This design was run with a modified .lib file in place of the original IHP SG13G2 PDK's. Gate delays, capacitances and power were changed (see the excerpt below), so these are not the results of the original IHP SG13G2. The PDK's .lef, .gds and wire RC files are unchanged.

<file path="config.mk">
export PLATFORM = ihp-sg13g2
export DESIGN_NAME = mc_control_fsm_flat
export DESIGN_NICKNAME = d
export VERILOG_FILES = /design/src/rtl/mc_control_fsm_if.sv /design/src/rtl/mc_control_fsm.sv /design/src/flat_wrapper.sv
export SDC_FILE = /design/constraint.sdc
export NUM_CORES = 1
export LEC_CHECK = 0
export BUFFER_PORTS_ARGS = -buffer_cell sg13g2_buf_1
export CORE_ASPECT_RATIO = 0.9
export CORE_UTILIZATION = 45
export DETAILED_ROUTE_END_ITERATION = 8
export LIB_FILES = /design/modified/sg13g2_stdcell_typ_1p20V_25C.lib
export PLACE_DENSITY = 0.71
export SLEW_MARGIN = 20
export SYNTH_ARGS = -nofsm -noshare
export SYNTH_HDL_FRONTEND = slang
export SYNTH_SLANG_ARGS = --single-unit
export TNS_END_PERCENT = 50
</file>
<file path="constraint.sdc">
create_clock -name clk -period 4.3 [get_ports clk]
set_input_delay 0.86 -clock clk [delete_from_list [all_inputs] [get_ports clk]]
set_output_delay 0.86 -clock clk [all_outputs]
set_load 0.01 [all_outputs]
</file>
<file path="src/rtl/mc_control_fsm_if.sv">
// mc_control_fsm_if
//   Control bundle between the multicycle control FSM and the datapath/DBU.
//   master modport: the control FSM (drives controls, state, instr_cnt;
//                   samples run, op, zero).
//   slave modport : the datapath/DBU side (the mirror image).
//   Signals:
//     run        DBU run enable (0 freezes the FSM)
//     op         opcode, IR[31:26]
//     zero       ALU zero flag
//     pc_we      PC write enable
//     pc_src     next-PC select: 00 ALU, 01 ALUOut, 10 jump target
//     iord       memory address select: 0 PC, 1 ALUOut
//     mem_we     memory write enable
//     ir_we      instruction register write enable
//     reg_dst    write register select: 0 rt, 1 rd
//     mem_to_reg write data select: 0 ALUOut, 1 MDR
//     reg_we     register file write enable
//     alu_src_a  ALU A select: 0 PC, 1 register A
//     alu_src_b  ALU B select: 00 B, 01 4, 10 imm, 11 imm<<2
//     alu_op     ALU op class: 00 add, 01 sub, 10 funct
//     state      current FSM state
//     instr_cnt  retired-instruction count
interface mc_control_fsm_if;
    logic        run;
    logic [5:0]  op;
    logic        zero;
    logic        pc_we;
    logic [1:0]  pc_src;
    logic        iord;
    logic        mem_we;
    logic        ir_we;
    logic        reg_dst;
    logic        mem_to_reg;
    logic        reg_we;
    logic        alu_src_a;
    logic [1:0]  alu_src_b;
    logic [1:0]  alu_op;
    logic [3:0]  state;
    logic [31:0] instr_cnt;

    modport master (
        input  run, op, zero,
        output pc_we, pc_src, iord, mem_we, ir_we, reg_dst, mem_to_reg,
               reg_we, alu_src_a, alu_src_b, alu_op, state, instr_cnt
    );

    modport slave (
        output run, op, zero,
        input  pc_we, pc_src, iord, mem_we, ir_we, reg_dst, mem_to_reg,
               reg_we, alu_src_a, alu_src_b, alu_op, state, instr_cnt
    );
endinterface

</file>
<file path="src/rtl/mc_control_fsm.sv">
// mc_control_fsm
//   Multicycle control unit for the MIPS-subset CPU. Moore FSM, one state
//   per cycle; the only Mealy term is pc_we = zero in the BEQ state.
//   Ports:
//     clk  rising-edge clock
//     rst  asynchronous, active-high reset (state=IF, instr_cnt=0)
//     bus  mc_control_fsm_if.master: run/op/zero in, datapath controls,
//          state and instr_cnt out
//   Write enables (pc_we, mem_we, ir_we, reg_we) are suppressed while rst
//   is high or run is low; select outputs always decode the current state.
module mc_control_fsm #(
    parameter logic [5:0] OP_R    = 6'b000000,
    parameter logic [5:0] OP_LW   = 6'b100011,
    parameter logic [5:0] OP_SW   = 6'b101011,
    parameter logic [5:0] OP_BEQ  = 6'b000100,
    parameter logic [5:0] OP_J    = 6'b000010,
    parameter logic [5:0] OP_ADDI = 6'b001000
) (
    input  logic                 clk,
    input  logic                 rst,
    mc_control_fsm_if.master     bus
);

    typedef enum logic [3:0] {
        S_IF  = 4'd0,
        S_ID  = 4'd1,
        S_MA  = 4'd2,
        S_MR  = 4'd3,
        S_MWB = 4'd4,
        S_MW  = 4'd5,
        S_EXR = 4'd6,
        S_RWB = 4'd7,
        S_BEQ = 4'd8,
        S_J   = 4'd9,
        S_EXI = 4'd10,
        S_IWB = 4'd11
    } state_t;

    state_t      state_q, state_d;
    logic [31:0] cnt_q;
    logic        pc_we_raw, mem_we_raw, ir_we_raw, reg_we_raw;
    logic        we_ok;

    always_ff @(posedge clk or posedge rst) begin
        if (rst) begin
            state_q <= S_IF;
            cnt_q   <= '0;
        end else if (bus.run) begin
            state_q <= state_d;
            // Retire on every return to IF, including the illegal-op ID->IF path.
            if (state_d == S_IF && state_q != S_IF)
                cnt_q <= cnt_q + 32'd1;
        end
    end

    always_comb begin
        state_d        = S_IF;
        pc_we_raw      = 1'b0;
        mem_we_raw     = 1'b0;
        ir_we_raw      = 1'b0;
        reg_we_raw     = 1'b0;
        bus.pc_src     = 2'b00;
        bus.iord       = 1'b0;
        bus.reg_dst    = 1'b0;
        bus.mem_to_reg = 1'b0;
        bus.alu_src_a  = 1'b0;
        bus.alu_src_b  = 2'b00;
        bus.alu_op     = 2'b00;
        case (state_q)
            S_IF: begin
                ir_we_raw     = 1'b1;
                pc_we_raw     = 1'b1;
                bus.alu_src_b = 2'b01;
                state_d       = S_ID;
            end
            S_ID: begin
                bus.alu_src_b = 2'b11;
                if (bus.op == OP_LW || bus.op == OP_SW) state_d = S_MA;
                else if (bus.op == OP_R)                state_d = S_EXR;
                else if (bus.op == OP_BEQ)              state_d = S_BEQ;
                else if (bus.op == OP_J)                state_d = S_J;
                else if (bus.op == OP_ADDI)             state_d = S_EXI;
                else                                    state_d = S_IF;
            end
            S_MA: begin
                bus.alu_src_a = 1'b1;
                bus.alu_src_b = 2'b10;
                state_d       = (bus.op == OP_LW) ? S_MR : S_MW;
            end
            S_MR: begin
                bus.iord = 1'b1;
                state_d  = S_MWB;
            end
            S_MWB: begin
                reg_we_raw     = 1'b1;
                bus.mem_to_reg = 1'b1;
            end
            S_MW: begin
                bus.iord   = 1'b1;
                mem_we_raw = 1'b1;
            end
            S_EXR: begin
                bus.alu_src_a = 1'b1;
                bus.alu_op    = 2'b10;
                state_d       = S_RWB;
            end
            S_RWB: begin
                reg_we_raw  = 1'b1;
                bus.reg_dst = 1'b1;
            end
            S_BEQ: begin
                bus.alu_src_a = 1'b1;
                bus.alu_op    = 2'b01;
                bus.pc_src    = 2'b01;
                pc_we_raw     = bus.zero;
            end
            S_J: begin
                bus.pc_src = 2'b10;
                pc_we_raw  = 1'b1;
            end
            S_EXI: begin
                bus.alu_src_a = 1'b1;
                bus.alu_src_b = 2'b10;
                state_d       = S_IWB;
            end
            S_IWB: begin
                reg_we_raw = 1'b1;
            end
            default: state_d = S_IF;
        endcase
    end

    assign we_ok         = bus.run & ~rst;
    assign bus.pc_we     = pc_we_raw  & we_ok;
    assign bus.mem_we    = mem_we_raw & we_ok;
    assign bus.ir_we     = ir_we_raw  & we_ok;
    assign bus.reg_we    = reg_we_raw & we_ok;
    assign bus.state     = state_q;
    assign bus.instr_cnt = cnt_q;

endmodule

</file>
<file path="src/flat_wrapper.sv">
// flat-port wrapper written by rule: the top's interface ports become plain ports
module mc_control_fsm_flat 
#(
    parameter logic [5:0] OP_R    = 6'b000000,
    parameter logic [5:0] OP_LW   = 6'b100011,
    parameter logic [5:0] OP_SW   = 6'b101011,
    parameter logic [5:0] OP_BEQ  = 6'b000100,
    parameter logic [5:0] OP_J    = 6'b000010,
    parameter logic [5:0] OP_ADDI = 6'b001000
)
  (clk, rst, bus_run, bus_op, bus_zero, bus_pc_we, bus_pc_src, bus_iord, bus_mem_we, bus_ir_we, bus_reg_dst, bus_mem_to_reg, bus_reg_we, bus_alu_src_a, bus_alu_src_b, bus_alu_op, bus_state, bus_instr_cnt);
  mc_control_fsm_if bus_i ();
  input  logic clk;
  input  logic rst;
  input wire logic [$bits(bus_i.run)-1:0] bus_run;
  input wire logic [$bits(bus_i.op)-1:0] bus_op;
  input wire logic [$bits(bus_i.zero)-1:0] bus_zero;
  output wire logic [$bits(bus_i.pc_we)-1:0] bus_pc_we;
  output wire logic [$bits(bus_i.pc_src)-1:0] bus_pc_src;
  output wire logic [$bits(bus_i.iord)-1:0] bus_iord;
  output wire logic [$bits(bus_i.mem_we)-1:0] bus_mem_we;
  output wire logic [$bits(bus_i.ir_we)-1:0] bus_ir_we;
  output wire logic [$bits(bus_i.reg_dst)-1:0] bus_reg_dst;
  output wire logic [$bits(bus_i.mem_to_reg)-1:0] bus_mem_to_reg;
  output wire logic [$bits(bus_i.reg_we)-1:0] bus_reg_we;
  output wire logic [$bits(bus_i.alu_src_a)-1:0] bus_alu_src_a;
  output wire logic [$bits(bus_i.alu_src_b)-1:0] bus_alu_src_b;
  output wire logic [$bits(bus_i.alu_op)-1:0] bus_alu_op;
  output wire logic [$bits(bus_i.state)-1:0] bus_state;
  output wire logic [$bits(bus_i.instr_cnt)-1:0] bus_instr_cnt;
  assign bus_i.run = bus_run;
  assign bus_i.op = bus_op;
  assign bus_i.zero = bus_zero;
  assign bus_pc_we = bus_i.pc_we;
  assign bus_pc_src = bus_i.pc_src;
  assign bus_iord = bus_i.iord;
  assign bus_mem_we = bus_i.mem_we;
  assign bus_ir_we = bus_i.ir_we;
  assign bus_reg_dst = bus_i.reg_dst;
  assign bus_mem_to_reg = bus_i.mem_to_reg;
  assign bus_reg_we = bus_i.reg_we;
  assign bus_alu_src_a = bus_i.alu_src_a;
  assign bus_alu_src_b = bus_i.alu_src_b;
  assign bus_alu_op = bus_i.alu_op;
  assign bus_state = bus_i.state;
  assign bus_instr_cnt = bus_i.instr_cnt;
  mc_control_fsm #(.OP_R(OP_R), .OP_LW(OP_LW), .OP_SW(OP_SW), .OP_BEQ(OP_BEQ), .OP_J(OP_J), .OP_ADDI(OP_ADDI)) u_core (.clk(clk), .rst(rst), .bus(bus_i));
endmodule
</file>
<file path="ihp-sg13g2_excerpts/config.mk">
# Excerpt of ihp-sg13g2/config.mk
# A value set with ?= is a default, which the design's own settings replace.
export DONT_USE_CELLS += \
sg13g2_lgcp_1 \
sg13g2_sighold \
sg13g2_slgcp_1 \
sg13g2_dfrbp_2
export MIN_ROUTING_LAYER    ?= Metal2
export MAX_ROUTING_LAYER    ?= Metal5
</file>
<file path="ihp-sg13g2_excerpts/tech.lef">
# Excerpt of ihp-sg13g2/lef/sg13g2_tech.lef
LAYER Metal2
  TYPE ROUTING ;
  DIRECTION VERTICAL ;
  PITCH 0.48 ;
  WIDTH 0.20 ;
END Metal2
LAYER Metal3
  TYPE ROUTING ;
  DIRECTION HORIZONTAL ;
  PITCH 0.42 ;
  WIDTH 0.20 ;
END Metal3
LAYER Metal4
  TYPE ROUTING ;
  DIRECTION VERTICAL ;
  PITCH 0.48 ;
  WIDTH 0.20 ;
END Metal4
LAYER Metal5
  TYPE ROUTING ;
  DIRECTION HORIZONTAL ;
  PITCH 0.42 ;
  WIDTH 0.20 ;
END Metal5
# Excerpt of ihp-sg13g2/lef/sg13g2_stdcell.lef
SITE CoreSite
  CLASS CORE ;
  SIZE 0.48 BY 3.78 ;
END CoreSite
</file>
<file path="ihp-sg13g2_excerpts/setRC.tcl">
# Excerpt of ihp-sg13g2/setRC.tcl
# Resistance in kohm and capacitance in pF, per um of wire. Final timing uses extracted values instead.
set_layer_rc -layer Metal2 -resistance 2.53519E-03 -capacitance 1.69121E-04
set_layer_rc -layer Metal3 -resistance 1.54329E-03 -capacitance 1.82832E-04
set_layer_rc -layer Metal4 -resistance 6.31424E-04 -capacitance 1.66454E-04
set_layer_rc -layer Metal5 -resistance 6.84051E-04 -capacitance 8.57431E-05
set_wire_rc -signal -resistance 2.07259E-03 -capacitance 1.73072E-04
set_wire_rc -clock -resistance 2.48603E-03 -capacitance 1.44812E-04
</file>
<file path="ihp-sg13g2_excerpts/modified/cells.lib">
/* modified .lib (not the original values) */
/* Excerpt of the modified library that the flow read. Cells: for some kinds of gate, the type with
   the most instances after synthesis of the first run. Some cells of the worst setup path after
   layout of the first run are included. Delay tables are given for some arcs of that path, cut to
   the rows and columns near its slews and loads. The other tables are samples, cut to their first
   index points. Everything else is left out. */
/* /design/modified/sg13g2_stdcell_typ_1p20V_25C.lib (modified) */
library (sg13g2_stdcell_typ_1p20V_25C) {
  delay_model : table_lookup;
  capacitive_load_unit (1,pf);
  leakage_power_unit : "1pW";
  time_unit : "1ns";
  voltage_unit : "1V";
  input_threshold_pct_fall : 50;
  input_threshold_pct_rise : 50;
  nom_voltage : 1.2;
  output_threshold_pct_fall : 50;
  output_threshold_pct_rise : 50;
  slew_lower_threshold_pct_fall : 20;
  slew_lower_threshold_pct_rise : 20;
  slew_upper_threshold_pct_fall : 80;
  slew_upper_threshold_pct_rise : 80;
  power_lut_template (POWER_7x7ds1) {
    variable_1 : input_transition_time;
    variable_2 : total_output_net_capacitance;
  }
  lu_table_template (TIMING_DELAY_7x7ds1) {
    variable_1 : input_net_transition;
    variable_2 : total_output_net_capacitance;
  }
  power_lut_template (passive_POWER_7x1ds1) {
    variable_1 : input_transition_time;
  }
  cell (sg13g2_a21oi_1) {
    area : 9.072;
    cell_leakage_power : 141.951;
    pin (Y) {
      direction : "output";
      function : "!((A1*A2)+B1)";
      timing () {
        related_pin : "A1";
        timing_sense : negative_unate;
        timing_type : combinational;
        cell_rise (TIMING_DELAY_7x7ds1) {
          index_1 ("0.0186, 0.0966, 0.174");
          index_2 ("0.001, 0.0234, 0.039");
          values ( \
            "0.0497248, 0.189425, 0.28486", \
            "0.0770067, 0.223832, 0.319716", \
            "0.0919408, 0.252759, 0.349864" \
          );
        }
      }
    }
    pin (A1) {
      direction : "input";
      capacitance : 0.00337559;
    }
    pin (A2) {
      direction : "input";
      capacitance : 0.00341543;
    }
    pin (B1) {
      direction : "input";
      capacitance : 0.00322368;
    }
  }
  cell (sg13g2_and2_1) {
    area : 9.072;
    cell_leakage_power : 137.61;
    pin (X) {
      direction : "output";
      function : "(A*B)";
      timing () {
        related_pin : "A";
        timing_sense : positive_unate;
        timing_type : combinational;
        cell_rise (TIMING_DELAY_7x7ds1) {
          index_1 ("0.0186, 0.0966");
          index_2 ("0.001, 0.0234");
          values ( \
            "0.079557, 0.162098", \
            "0.118185, 0.201894" \
          );
        }
      }
    }
    pin (A) {
      direction : "input";
      capacitance : 0.00261884;
    }
    pin (B) {
      direction : "input";
      capacitance : 0.0026122;
    }
  }
  cell (sg13g2_buf_1) {
    area : 7.2576;
    cell_leakage_power : 100.388;
    pin (X) {
      direction : "output";
      function : "A";
      timing () {
        related_pin : "A";
        timing_sense : positive_unate;
        timing_type : combinational;
        cell_rise (TIMING_DELAY_7x7ds1) {
          index_1 ("0.0186, 0.0966, 0.174");
          index_2 ("0.001, 0.0234");
          values ( \
            "0.0521859, 0.121081", \
            "0.087123, 0.156689", \
            "0.108977, 0.179318" \
          );
        }
      }
    }
    pin (A) {
      direction : "input";
      capacitance : 0.00258026;
    }
  }
  cell (sg13g2_dfrbpq_1) {
    area : 48.9888;
    cell_leakage_power : 643.25;
    pin (Q) {
      direction : "output";
      function : "IQ";
      timing () {
        related_pin : "CLK";
        timing_sense : non_unate;
        timing_type : rising_edge;
        cell_rise (TIMING_DELAY_7x7ds1) {
          index_1 ("0.0186, 0.0966");
          index_2 ("0.001, 0.0234, 0.039");
          values ( \
            "0.128176, 0.181676, 0.217195", \
            "0.158984, 0.212956, 0.24857" \
          );
        }
      }
    }
    pin (CLK) {
      direction : "input";
      capacitance : 0.00227114;
      internal_power () {
        rise_power (passive_POWER_7x1ds1) {
          index_1 ("0.0186, 0.0966, 0.174");
          values ( \
            "0.0102735, 0.00991427, 0.00993882" \
          );
        }
      }
    }
    pin (D) {
      direction : "input";
      capacitance : 0.00116409;
    }
    pin (RESET_B) {
      direction : "input";
      capacitance : 0.00417106;
    }
    ff (IQ,IQN) {
      clear : "RESET_B'";
      clocked_on : "CLK";
      next_state : "D";
    }
  }
  cell (sg13g2_inv_1) {
    area : 5.4432;
    cell_leakage_power : 64.2633;
    pin (Y) {
      direction : "output";
      function : "!(A)";
      timing () {
        related_pin : "A";
        timing_sense : negative_unate;
        timing_type : combinational;
        cell_rise (TIMING_DELAY_7x7ds1) {
          index_1 ("0.0186, 0.0966, 0.174");
          index_2 ("0.0234, 0.039, 0.0648");
          values ( \
            "0.0662196, 0.0999469, 0.155622", \
            "0.0993556, 0.134427, 0.190282", \
            "0.125603, 0.164765, 0.223043" \
          );
        }
      }
    }
    pin (A) {
      direction : "input";
      capacitance : 0.00289612;
    }
  }
  cell (sg13g2_mux2_1) {
    area : 18.144;
    cell_leakage_power : 408.923;
    pin (X) {
      direction : "output";
      function : "(!S*A0)+(S*A1)";
      timing () {
        related_pin : "A0";
        timing_sense : positive_unate;
        timing_type : combinational;
        cell_rise (TIMING_DELAY_7x7ds1) {
          index_1 ("0.0186, 0.0966");
          index_2 ("0.001, 0.0234");
          values ( \
            "0.0855388, 0.162", \
            "0.12399, 0.200812" \
          );
        }
      }
    }
    pin (A0) {
      direction : "input";
      capacitance : 0.00286397;
    }
    pin (A1) {
      direction : "input";
      capacitance : 0.00297115;
    }
    pin (S) {
      direction : "input";
      capacitance : 0.00520182;
    }
  }
  cell (sg13g2_nand2_1) {
    area : 7.2576;
    cell_leakage_power : 145.43;
    pin (Y) {
      direction : "output";
      function : "!(A*B)";
      timing () {
        related_pin : "B";
        timing_sense : negative_unate;
        timing_type : combinational;
        cell_fall (TIMING_DELAY_7x7ds1) {
          index_1 ("0.0186, 0.0966, 0.174");
          index_2 ("0.001, 0.0234");
          values ( \
            "0.0410213, 0.149965", \
            "0.0698424, 0.19312", \
            "0.0865463, 0.22974" \
          );
        }
      }
    }
    pin (A) {
      direction : "input";
      capacitance : 0.00265506;
    }
    pin (B) {
      direction : "input";
      capacitance : 0.00273987;
    }
  }
  cell (sg13g2_nor3_1) {
    area : 9.072;
    cell_leakage_power : 174.955;
    pin (Y) {
      direction : "output";
      function : "!(A+B+C)";
      internal_power () {
        related_pin : "C";
        rise_power (POWER_7x7ds1) {
          index_1 ("0.0186, 0.0966");
          index_2 ("0.001, 0.0234");
          values ( \
            "0.00243701, 0.00270508", \
            "0.00232626, 0.00252908" \
          );
        }
      }
    }
    pin (A) {
      direction : "input";
      capacitance : 0.00270988;
    }
    pin (B) {
      direction : "input";
      capacitance : 0.00272003;
    }
    pin (C) {
      direction : "input";
      capacitance : 0.00260888;
    }
  }
  cell (sg13g2_nor4_1) {
    area : 10.8864;
    pin (Y) {
      direction : "output";
      function : "!(A+B+C+D)";
      timing () {
        related_pin : "C";
        timing_sense : negative_unate;
        timing_type : combinational;
        cell_rise (TIMING_DELAY_7x7ds1) {
          index_1 ("0.0966, 0.174, 0.3294");
          index_2 ("0.001, 0.0234");
          values ( \
            "0.0960371, 0.308406", \
            "0.109452, 0.327746", \
            "0.128978, 0.366752" \
          );
        }
      }
    }
    pin (A) {
      direction : "input";
      capacitance : 0.00268807;
    }
    pin (B) {
      direction : "input";
      capacitance : 0.0027027;
    }
    pin (C) {
      direction : "input";
      capacitance : 0.0026751;
    }
    pin (D) {
      direction : "input";
      capacitance : 0.00254933;
    }
  }
  cell (sg13g2_o21ai_1) {
    area : 9.072;
    cell_leakage_power : 116.509;
    pin (Y) {
      direction : "output";
      function : "!((A1+A2)*B1)";
      timing () {
        related_pin : "A1";
        timing_sense : negative_unate;
        timing_type : combinational;
        cell_rise (TIMING_DELAY_7x7ds1) {
          index_1 ("0.0186, 0.0966");
          index_2 ("0.001, 0.0234, 0.039");
          values ( \
            "0.0594889, 0.199028, 0.294576", \
            "0.08486, 0.227868, 0.323668" \
          );
        }
      }
    }
    pin (A1) {
      direction : "input";
      capacitance : 0.00374242;
    }
    pin (A2) {
      direction : "input";
      capacitance : 0.00370807;
    }
    pin (B1) {
      direction : "input";
      capacitance : 0.00356269;
    }
  }
  cell (sg13g2_or4_1) {
    area : 14.5152;
    cell_leakage_power : 183.681;
    pin (X) {
      direction : "output";
      function : "(A+B+C+D)";
      timing () {
        related_pin : "A";
        timing_sense : positive_unate;
        timing_type : combinational;
        cell_rise (TIMING_DELAY_7x7ds1) {
          index_1 ("0.0186, 0.0966, 0.174");
          index_2 ("0.001, 0.0234, 0.039");
          values ( \
            "0.052689, 0.107009, 0.141473", \
            "0.0862914, 0.140492, 0.174968", \
            "0.109511, 0.164675, 0.199026" \
          );
        }
      }
    }
    pin (A) {
      direction : "input";
      capacitance : 0.00201852;
    }
    pin (B) {
      direction : "input";
      capacitance : 0.00194778;
    }
    pin (C) {
      direction : "input";
      capacitance : 0.00192222;
    }
    pin (D) {
      direction : "input";
      capacitance : 0.00185819;
    }
  }
  cell (sg13g2_xnor2_1) {
    area : 14.5152;
    cell_leakage_power : 192.819;
    pin (Y) {
      direction : "output";
      function : "!(A^B)";
      timing () {
        related_pin : "A";
        timing_sense : non_unate;
        timing_type : combinational;
        cell_rise (TIMING_DELAY_7x7ds1) {
          index_1 ("0.0186, 0.0966");
          index_2 ("0.001, 0.0234");
          values ( \
            "0.0723468, 0.247932", \
            "0.108977, 0.290715" \
          );
        }
      }
      internal_power () {
        related_pin : "B";
        rise_power (POWER_7x7ds1) {
          index_1 ("0.0186, 0.0966");
          index_2 ("0.001, 0.0234");
          values ( \
            "0.00405688, 0.00404002", \
            "0.00388491, 0.00396531" \
          );
        }
      }
    }
    pin (A) {
      direction : "input";
      capacitance : 0.00460987;
    }
    pin (B) {
      direction : "input";
      capacitance : 0.00417241;
    }
  }
}
</file>
(results with the modified .lib)
== The excerpt's cells in the synthesized netlist of the first run ==
{| class="wikitable"
|+ Instances and area
! cell type !! count !! area of all instances (sq um)
|-
| dfrbpq_1 || 36 || 1763.6
|-
| xnor2_1 || 28 || 406.4
|-
| nand2_1 || 15 || 108.9
|-
| nor3_1 || 13 || 117.9
|-
| inv_1 || 10 || 54.4
|-
| a21oi_1 || 6 || 54.4
|-
| and2_1 || 6 || 54.4
|-
| o21ai_1 || 6 || 54.4
|-
| buf_1 || 5 || 36.3
|-
| nor4_1 || 3 || 32.7
|-
| mux2_1 || 1 || 18.1
|-
| or4_1 || 1 || 14.5
|-
| types not in the excerpt (17) || 77 || 829.1
|-
| total || 207 || 3545.2
|}

== Worst setup path after layout of the first run, arc by arc ==
Loads are pin plus wire capacitance. Wire resistance can move a delay away from a plain table lookup.

* Path kind: input to output
* Input arrival: 0.8600 ns

{| class="wikitable"
|+ Arc by arc
! cell type !! pins !! edges !! input wire delay (ns) !! slew at the input (ns) !! load (pF) !! cell delay (ns)
|-
| buf_1 || A->X || fall->fall || 0.0000 || 0.0001 || 0.0032 || 0.0529
|-
| inv_1 || A->Y || fall->rise || 0.0000 || 0.0206 || 0.0408 || 0.1040
|-
| nand2_1 || B->Y || rise->fall || 0.0011 || 0.1316 || 0.0162 || 0.1668
|-
| nor4_1 || C->Y || fall->rise || 0.0002 || 0.1434 || 0.0031 || 0.1246
|-
| buf_1 || A->X || rise->rise || 0.0000 || 0.0999 || 0.0124 || 0.1234
|}

* Data arrival time: 1.4333 ns
* Required time: 3.4400 ns
* Path slack: 2.0067 ns

(results with the modified .lib)
==> results of run 1 <==
==> cell type report <==
| class | count | area (µm²) | share of cell area [%] |
|---|---|---|---|
| inverter | 10 | 54.4 | 1.31 |
| multi-input combinational | 151 | 1640 | 39.5 |
| sequential | 36 | 1760 | 42.5 |
| clock buffer | 13 | 160 | 3.85 |
| timing repair buffer | 73 | 530 | 12.8 |
==> cell families after synthesis <==
family,Yosys count
flip-flops,36
multiplexers,1
AND/OR/NAND/NOR,99
AO/OA/AOI/OAI,18
buffers and inverters,20
XOR/XNOR,33
==> layout by cell type (no fill, tap or decap), types with 3 or more instances in the layout <==
cell	netlist	final
dfrbpq_1	36	36
and3_1	4	4
a22oi_1	3	3
nand3_1	14	14
nand2b_1	6	6
a21oi_1	6	6
nor3_1	13	13
and4_2	4	4
buf_1	5	77
xnor2_1	28	28
nor2b_1	4	4
nand4_1	12	12
and4_1	4	4
buf_4	1	9
nand2_1	15	15
and2_1	6	6
inv_1	10	10
nor4_1	3	3
xor2_1	5	5
nor2_1	10	10
o21ai_1	6	6
==> state kept, by name, indices dropped and copies added (netlist names) <==
register and count:
u_core.bus.instr_cnt 32, u_core.bus.state 4
==> layer usage <==
metal / wire [µm] / vias to the layer above / global-route usage [%]
Metal5: 0 / - / 0
Metal4: 18 / 0 / 0
Metal3: 2890 / 6 / 9.40
Metal2: 3490 / 702 / 15.0
Metal1: - / 898 / -
==> critical path: stages <==
cell,delay [ps]
buf_1,50
inv_1,100
nand2_1,170
nor4_1,120
buf_1,120
==> report_power, final <==
| group | internal (mW) | total, mW | switching [mW] |
|---|---|---|---|
| Clock | 0.0537 | 0.125 | 0.0715 |
| Combinational | 0.0233 | 0.0715 | 0.0482 |
| Sequential | 0.457 | 0.480 | 0.0226 |
| Total | 0.535 | 0.677 | 0.142 |
==> path summary, 6_finish.rpt <==
check,startpoint,to,slack [ps],cells past startpoint
max,rst,bus_pc_we,2010,5
min,u_core.bus.instr_cnt[31]$_DFFE_PP0P_,u_core.bus.instr_cnt[31]$_DFFE_PP0P_,250,1
max reg2reg,u_core.bus.state[3]$_DFFE_PP0P_,u_core.bus.instr_cnt[12]$_DFFE_PP0P_,2580,9
min reg2reg,u_core.bus.instr_cnt[31]$_DFFE_PP0P_,u_core.bus.instr_cnt[31]$_DFFE_PP0P_,250,1
max in group asynchronous,rst,u_core.bus.instr_cnt[23]$_DFFE_PP0P_,2790,5
min in group asynchronous,rst,u_core.bus.instr_cnt[3]$_DFFE_PP0P_,880,2
==> cells in the mapped netlist <==
master / n / area [µm²]
a221oi_1: 1 / 14.5
o21ai_1: 6 / 54.4
inv_1: 10 / 54.4
nor3_1: 13 / 118
xnor2_1: 28 / 406
nor2_1: 10 / 72.6
buf_4: 1 / 14.5
dfrbpq_1: 36 / 1760
nand4_1: 12 / 131
or4_1: 1 / 14.5
nor3_2: 1 / 16.3
and3_1: 4 / 50.8
buf_2: 4 / 36.3
nand2b_1: 6 / 54.4
mux2_1: 1 / 18.1
nand3_1: 14 / 127
xor2_1: 5 / 72.6
nand2_1: 15 / 109
nor4_1: 3 / 32.7
nor2b_1: 4 / 36.3
and4_2: 4 / 65.3
and2_1: 6 / 54.4
a22oi_1: 3 / 32.5
a21o_1: 2 / 25.4
a21oi_1: 6 / 54.4
nand3b_1: 1 / 12.7
and4_1: 4 / 58.1
or2_1: 1 / 9.07
buf_1: 5 / 36.3
==> stage by stage <==
| stage | util, % | area [µm²] | worst slack, ps | cells | power (mW) |
|---|---|---|---|---|---|
| after global placement | 54.0 | 3990 | 1910 | 270 | 0.557 |
| after floorplan | - | 3550 | 1840 | 207 | 0.523 |
| after CTS | 56.1 | 4150 | 2000 | 283 | 0.684 |
| after global routing | 56.1 | 4150 | 1930 | 283 | 0.709 |
| final | 56.1 | 4150 | 2010 | 283 | 0.677 |
| after detailed placement | 54.0 | 3990 | 1870 | 270 | 0.559 |
==> impl_metrics.csv, run 1 <==
group,metric,value,unit
outcome,status,"finished, final reports clean",
layout,nets,291,
detailed_routing,via_per_inst,5.67,
synth,synth_comb_area_leader,"simple AND/OR/NAND/NOR gates",
synth,synth_cell_types,29,
global_route,grt_start_max_net_pins,9,
cts,root_buffer,"buf_4",
timing,fin_tns_setup,0,ps
synth,synth_xor_area_share,13.5,%
synth,syn-cell-area,3550,µm²
cts,path_clk_slew,40,ps
place,gp_congestion,0.542,
cts,htree_levels,3,
synth,ys_ff_latch,36,
pwr,p_per_area,163,nW/µm²
cts,clk_latency,240,ps
global_route,grt-ovfl-total,0,
timing,max_freq,436,MHz
die,rows,21,
detailed_routing,drt-wirelength-per-cell,22.6,µm
die,nWellTaps,0,
timing,drv_slew,0,
timing,fin_crit_sh,53.3,%
timing,period_needed,2290,ps
detailed_routing,final_antenna_net_count,0,
detailed_routing,drt-initial-drc-count,61,
synth,ys_seq_area_share,49.7,%
setup_path,crit_type,"in -> out",
timing,finalHoldViolations,0,
timing,drv_fanout,0,
cts,cts_resized,0,
timing,relSlewSlack,80.0,%
cts,cts_setup_buffers,0,
place,dp_hpwl,5.07,mm
timing,skew,4.53,ps
timing,holdWs,249,ps
global_route,track_usage,5.95,%
layout,area_delta_synth_final,17.0,%
job,max-cap-violations,0,
timing,rsz0062_at_grt,"false",
detailed_routing,wl,6.40,mm
die,initial_utilization,48.0,%
cts,tritoncts,"built",
setup_path,crit_required,3440,ps
setup_path,critPathArrivalTime,1430,ps
die,dieArea,15300,µm²
cts,cts_sinks,36,
setup_path,worstSetupStartpointType,"primary input",
synth,synth.mux.area_fraction,0.512,%
global_route,grt_pass1_wl,10.2,mm
cts,postCtsHoldBufs,0,
pwr,p_leak,313,nW
place,port_buffers,59,
die,core,7390,µm²
detailed_routing,drt-pass1-iter-count,4,
layout,drive_gt1_share,4.95,%
worst_hold_path,hp-class,"reg -> reg",
die,die_x,129,µm
synth,yosysWarnings,1,
layout,antenna_cells,0,
layout,num-fill-cells,410,
detailed_routing,via_count,1606,
die,ios,60,
cts,numCtsBuffers,9,
cts,clock_tree.buffer_depth,2,
setup_path,crit_path_end_kind,"primary output",
synth,syn-num-nets,217,
global_route,first_global_vias,1666,
pwr,vdd_drop_max,0.877,mV
synth,synth_cells,207,
detailed_routing,drcViolationCount,0,
global_route,antenna_found_initial,0,
setup_path,path_max_fanout,7,
synth,yosys.area_share.simple,27.1,%
timing,setup_viol_count_final,0,
synth,synth_compound_area_share,5.11,%
timing,tightest_slew,500,ps
synth,avgSynthCellArea,17.1,µm²
die,die_height,119,µm
Power figures use the tool's default switching activity.
==> inputs of run 2 (changes only) <==
Settings changed: PLACE_DENSITY 0.71 to 0.74.
Clock period 4.3 ns to 2.1 ns, I/O delays scaled along.
(results with the modified .lib)
==> impl_metrics.csv, run 2 (same netlist as run 1, synthesis figures left out) <==
group,metric,value,unit
outcome,status,"finished, final reports clean",
global_route,antenna_found_initial,0,
setup_path,crit_path_end_kind,"flip-flop",
worst_hold_path,hold_end,"u_core.bus.instr_cnt[31]$_DFFE_PP0P_",
setup_path,r2r_end,"u_core.bus.instr_cnt[10]$_DFFE_PP0P_",
layout,largest_reg_flops,32,
job,max-cap-violations,0,
timing,setup_viol_count_final,0,
cts,path_clk_slew,40,ps
die,ios,60,
detailed_routing,metal4_length,46,µm
timing,rsz0062_at_grt,"false",
timing,fin_crit_sh,78.4,%
detailed_routing,drt-wirelength-per-cell,22.8,µm
timing,period_needed,1650,ps
cts,tritoncts,"built",
timing,finalHoldViolations,0,
layout,antenna_cells,0,
global_route,first_global_vias,1677,
worst_hold_path,hp-start,"u_core.bus.instr_cnt[31]$_DFFE_PP0P_",
setup_path,path_max_fanout,8,
place,port_buffers,59,
detailed_routing,wl_metal3,2.94,mm
die,initial_utilization,48.0,%
setup_path,rrSetupSlack,470,ps
die,dieArea,15300,µm²
detailed_routing,final_antenna_net_count,0,
timing,drv_fanout,0,
detailed_routing,wl_metal2,3.50,mm
layout,area_delta_synth_final,17.2,%
die,rows,21,
worst_hold_path,hp-class,"reg -> reg",
timing,tightest_slew,325,ps
global_route,track_usage,6.05,%
timing,fin_tns_setup,0,ps
detailed_routing,via_per_inst,5.79,
setup_path,rr_startpoint,"u_core.bus.state[3]$_DFFE_PP0P_",
setup_path,reg2reg_depth,8,
die,nWellTaps,0,
place,gp_congestion,0.514,
detailed_routing,via_count,1644,
cts,cts_sinks,36,
layout,nets,292,
setup_path,critPathArrivalTime,1790,ps
die,die_height,119,µm
detailed_routing,drcViolationCount,0,
cts,clk_latency,240,ps
detailed_routing,routed.top_layer,"Metal4",
cts,numCtsBuffers,9,
cts,root_buffer,"buf_4",
die,die_x,129,µm
pwr,p_per_area,332,nW/µm²
detailed_routing,drt-initial-drc-count,65,
detailed_routing,wl,6.49,mm
timing,drv_slew,0,
cts,cts_resized,0,
setup_path,crit_type,"in -> reg",
global_route,grt_pass1_wl,10.3,mm
layout,final_common_cell,"buf_1",
cts,clock_tree.buffer_depth,2,
cts,postCtsHoldBufs,0,
layout,drive_gt1_share,4.93,%
timing,skew,2.32,ps
setup_path,crit_required,2240,ps
global_route,grt_start_max_net_pins,9,
timing,max_freq,608,MHz
global_route,grt-ovfl-total,0,
setup_path,cp-startpoint,"bus_op[1]",
worst_hold_path,hold_depth,1,
place,dp_hpwl,5.26,mm
cts,cts_setup_buffers,0,
pwr,p_leak,312,nW
cts,htree_levels,3,
die,core,7390,µm²
layout,post-route-util,56.2,%
detailed_routing,drt-pass1-iter-count,4,
layout,final_cell_mix,"buf_1 (78), dfrbpq_1 (36), xnor2_1 (28)",
timing,relSlewSlack,87.0,%
pwr,vdd_drop_max,2.06,mV
setup_path,worstSetupStartpointType,"primary input",
[run 2: cell types whose count changed in the layout (fill, tap and decap cells not counted)]
cell and change:
buf_1 +1
[run 2: power by group]
group | total, mW | switching (mW) | internal (mW)
clock | 0.252 | 0.141 | 0.110
combinational | 0.147 | 0.0986 | 0.0483
sequential | 0.981 | 0.0439 | 0.937
total | 1.38 | 0.284 | 1.10
[run 2: worst max-delay path by stage]
stage | endpoint | slack [ps]
after floorplan | u_core.bus.instr_cnt[12]$_DFFE_PP0P_ | 520
after detailed placement | u_core.bus.instr_cnt[14]$_DFFE_PP0P_ | 190
final | u_core.bus.instr_cnt[10]$_DFFE_PP0P_ | 450
after global routing | u_core.bus.instr_cnt[14]$_DFFE_PP0P_ | 300
after CTS | u_core.bus.instr_cnt[12]$_DFFE_PP0P_ | 460
after global placement | u_core.bus.instr_cnt[14]$_DFFE_PP0P_ | 260
[run 2: layout make-up]
class / instances / area (µm²)
repair buffers: 74 / 537
multi-input cells: 151 / 1640
clock buffers: 13 / 160
fillers: 412 / 3240
flip-flops and latches: 36 / 1760
inverters: 10 / 54.4
[run 2: routing by layer]
metal | vias to the layer above | GRT usage, %
Metal1 | 899 | -
Metal3 | 12 | 9.43
Metal5 | - | 0
Metal4 | 0 | 0
Metal2 | 733 | 15.4
[run 2: worst max-delay path: stages]
cell     delay [ps]
buf_1           100
and2_1          150
nand4_1         140
a22oi_1         160
and4_1          310
buf_1           190
nand4_1         160
xnor2_1         150
[run 2: per-stage QoR]
stage          instance area (µm²)  setup slack [ps]  power (mW)  std cells  hold slack [ps]
3_5_place_dp                  4000               194        1.14        271              247
5_1_grt                       4150               302        1.44        284              272
2_1_floorplan                 3550               516        1.07        207              253
6_report                      4150               454        1.38        284              250
3_3_place_gp                  4000               263        1.14        271              239
4_1_cts                       4150               457        1.39        284              254
==> inputs of run 3 (changes only) <==
Clock period 2.1 ns to 1.41 ns, I/O delays scaled along.
(results with the modified .lib)
==> impl_metrics.csv, run 3 (same netlist as run 1, synthesis figures left out) <==
group,metric,value,unit
outcome,status,"finished, final reports clean",
setup_path,crit_type,"reg -> reg",
layout,final_common_cell,"buf_1",
cts,tritoncts,"built",
layout,stdcell_count,331,
layout,largest_reg_flops,32,
place,place_ws,-176,ps
die,die_x,129,µm
setup_path,cp_num_buf_inv,0,
global_route,track_usage,6.31,%
layout,nets,339,
setup_path,rr_startpoint,"u_core.bus.instr_cnt[3]$_DFFE_PP0P_",
detailed_routing,drcViolationCount,0,
layout,area_delta_synth_final,30.5,%
global_route,antenna_found_initial,0,
cts,numCtsBuffers,9,
setup_path,crit_family,"simple AND/OR/NAND/NOR gates",
pwr,pwr-share-comb,13.5,%
timing,skew,3.49,ps
detailed_routing,drt-initial-drc-count,97,
cts,path_clk_slew,40,ps
setup_path,critPathSlowestCell,"and4_2",
detailed_routing,drt-wirelength-per-cell,21.1,µm
timing,relSlewSlack,92.2,%
pwr,p_per_area,457,nW/µm²
detailed_routing,via_per_inst,5.46,
pwr,p_seq_share,69.0,%
global_route,grt_pass1_wl,11.1,mm
layout,multi_input_comb_area,1660,µm²
cts,htree_levels,3,
layout,antenna_cells,0,
cts,postCtsHoldBufs,0,
setup_path,crit_required,1530,ps
timing,tightest_slew,196,ps
setup_path,crit_path_end_kind,"flip-flop",
job,max-cap-violations,0,
layout,num-fill-cells,388,
place,dp_hpwl,5.58,mm
setup_path,critPathArrivalTime,1500,ps
timing,rsz0062_at_grt,"true",
die,nWellTaps,0,
global_route,first_global_vias,1784,
pwr,total_switching_power,439,µW
detailed_routing,final_antenna_net_count,0,
detailed_routing,drt-pass1-iter-count,4,
setup_path,worstSetupStartpointType,"flip-flop",
timing,drv_fanout,0,
cts,root_buffer,"buf_4",
layout,regArea,1780,µm²
layout,final_cell_mix,"buf_1 (112), dfrbpq_1 (29), xnor2_1 (28)",
global_route,grt_start_max_net_pins,9,
timing,holdWs,248,ps
setup_path,cpMostUsedCell,"and4_2",
place,placement.cell_area,4260,µm²
timing,setup_viol_count_final,0,
setup_path,path_max_fanout,4,
layout,post-route-util,62.6,%
detailed_routing,via_count,1806,
timing,finalHoldViolations,0,
place,dp.cells,307,
place,gp_congestion,0.498,
global_route,grt-ovfl-total,0,
die,dieArea,15300,µm²
die,core,7390,µm²
pwr,intPower,1.68,mW
cts,cts_sinks,36,
timing,period_needed,1380,ps
layout,drive_gt1_share,12.1,%
layout,final_area,4620,µm²
pwr,p_leak,274,nW
setup_path,slowest_delay,240,ps
die,rows,21,
pwr,vdd_drop_max,3.42,mV
cts,clock_tree.buffer_depth,2,
timing,worst_slack,33.4,ps
die,ios,60,
setup_path,cp-startpoint,"u_core.bus.instr_cnt[3]$_DFFE_PP0P_",
die,die_height,119,µm
timing,fin_tns_setup,0,ps
worst_hold_path,hp-class,"in -> reg",
timing,max_freq,726,MHz
pwr,clockPowerShare,17.4,%
worst_hold_path,hp-start,"bus_run",
timing,drv_slew,0,
place,port_buffers,59,
pwr,fin_total_pwr,2.12,mW
setup_path,critical_path.cell_chain,"and4_2, and4_1, and4_2, nand4_1, nor2_1, xnor2_1",
detailed_routing,wl,6.97,mm
pwr,swShare,20.8,%
die,initial_utilization,48.0,%
cts,clk_latency,230,ps
timing,fin_crit_sh,97.6,%
[run 3: cell type report]
class | count | share of cell area, %
clock buffer | 13 | 3.45
sequential | 36 | 38.4
timing repair buffer | 121 | 21.1
multi-input combinational | 151 | 35.9
inverter | 10 | 1.22
[run 3: power groups by stage]
stage	sequential (mW)	combinational [mW]	clock, mW
finish	1.46	0.287	0.369
global route	1.47	0.332	0.435
CTS	1.46	0.254	0.384
detailed placement	1.48	0.252	0
global placement	1.47	0.248	0
floorplan	1.49	0.115	0
[run 3: per-layer routing]
metal   GRT usage [%]  vias up  share of wire (%)  routed length (µm)
Metal5              0        -               0.10                   7
Metal4              0        2                3.5                 244
Metal3           9.50       57                 42                2900
Metal2           16.5      751                 55                3830
Metal1              -      996                  -                   -
[run 3: path summary, 6_finish.rpt]
check                                                            end  slack (ps)  cells after the start
worst max-delay path            u_core.bus.instr_cnt[25]$_DFFE_PP0P_          30                      6
min in group asynchronous       u_core.bus.instr_cnt[25]$_DFFE_PP0P_         290                      2
worst max register to register  u_core.bus.instr_cnt[25]$_DFFE_PP0P_          30                      6
worst min register to register  u_core.bus.instr_cnt[31]$_DFFE_PP0P_         260                      1
max in group asynchronous       u_core.bus.instr_cnt[20]$_DFFE_PP0P_         660                      4
worst min-delay path                 u_core.bus.state[0]$_DFFE_PP0P_         250                      3
[run 3: timing repair]
item                                    CTS  global route
gates resized for setup                   3            22
endpoints found under the setup margin    6            31
pin swaps                                 1            17
setup buffers                             1            11
[run 3: worst min-delay path: stages]
cell and delay (ps):
buf_1 60, inv_1 40, a21oi_1 60
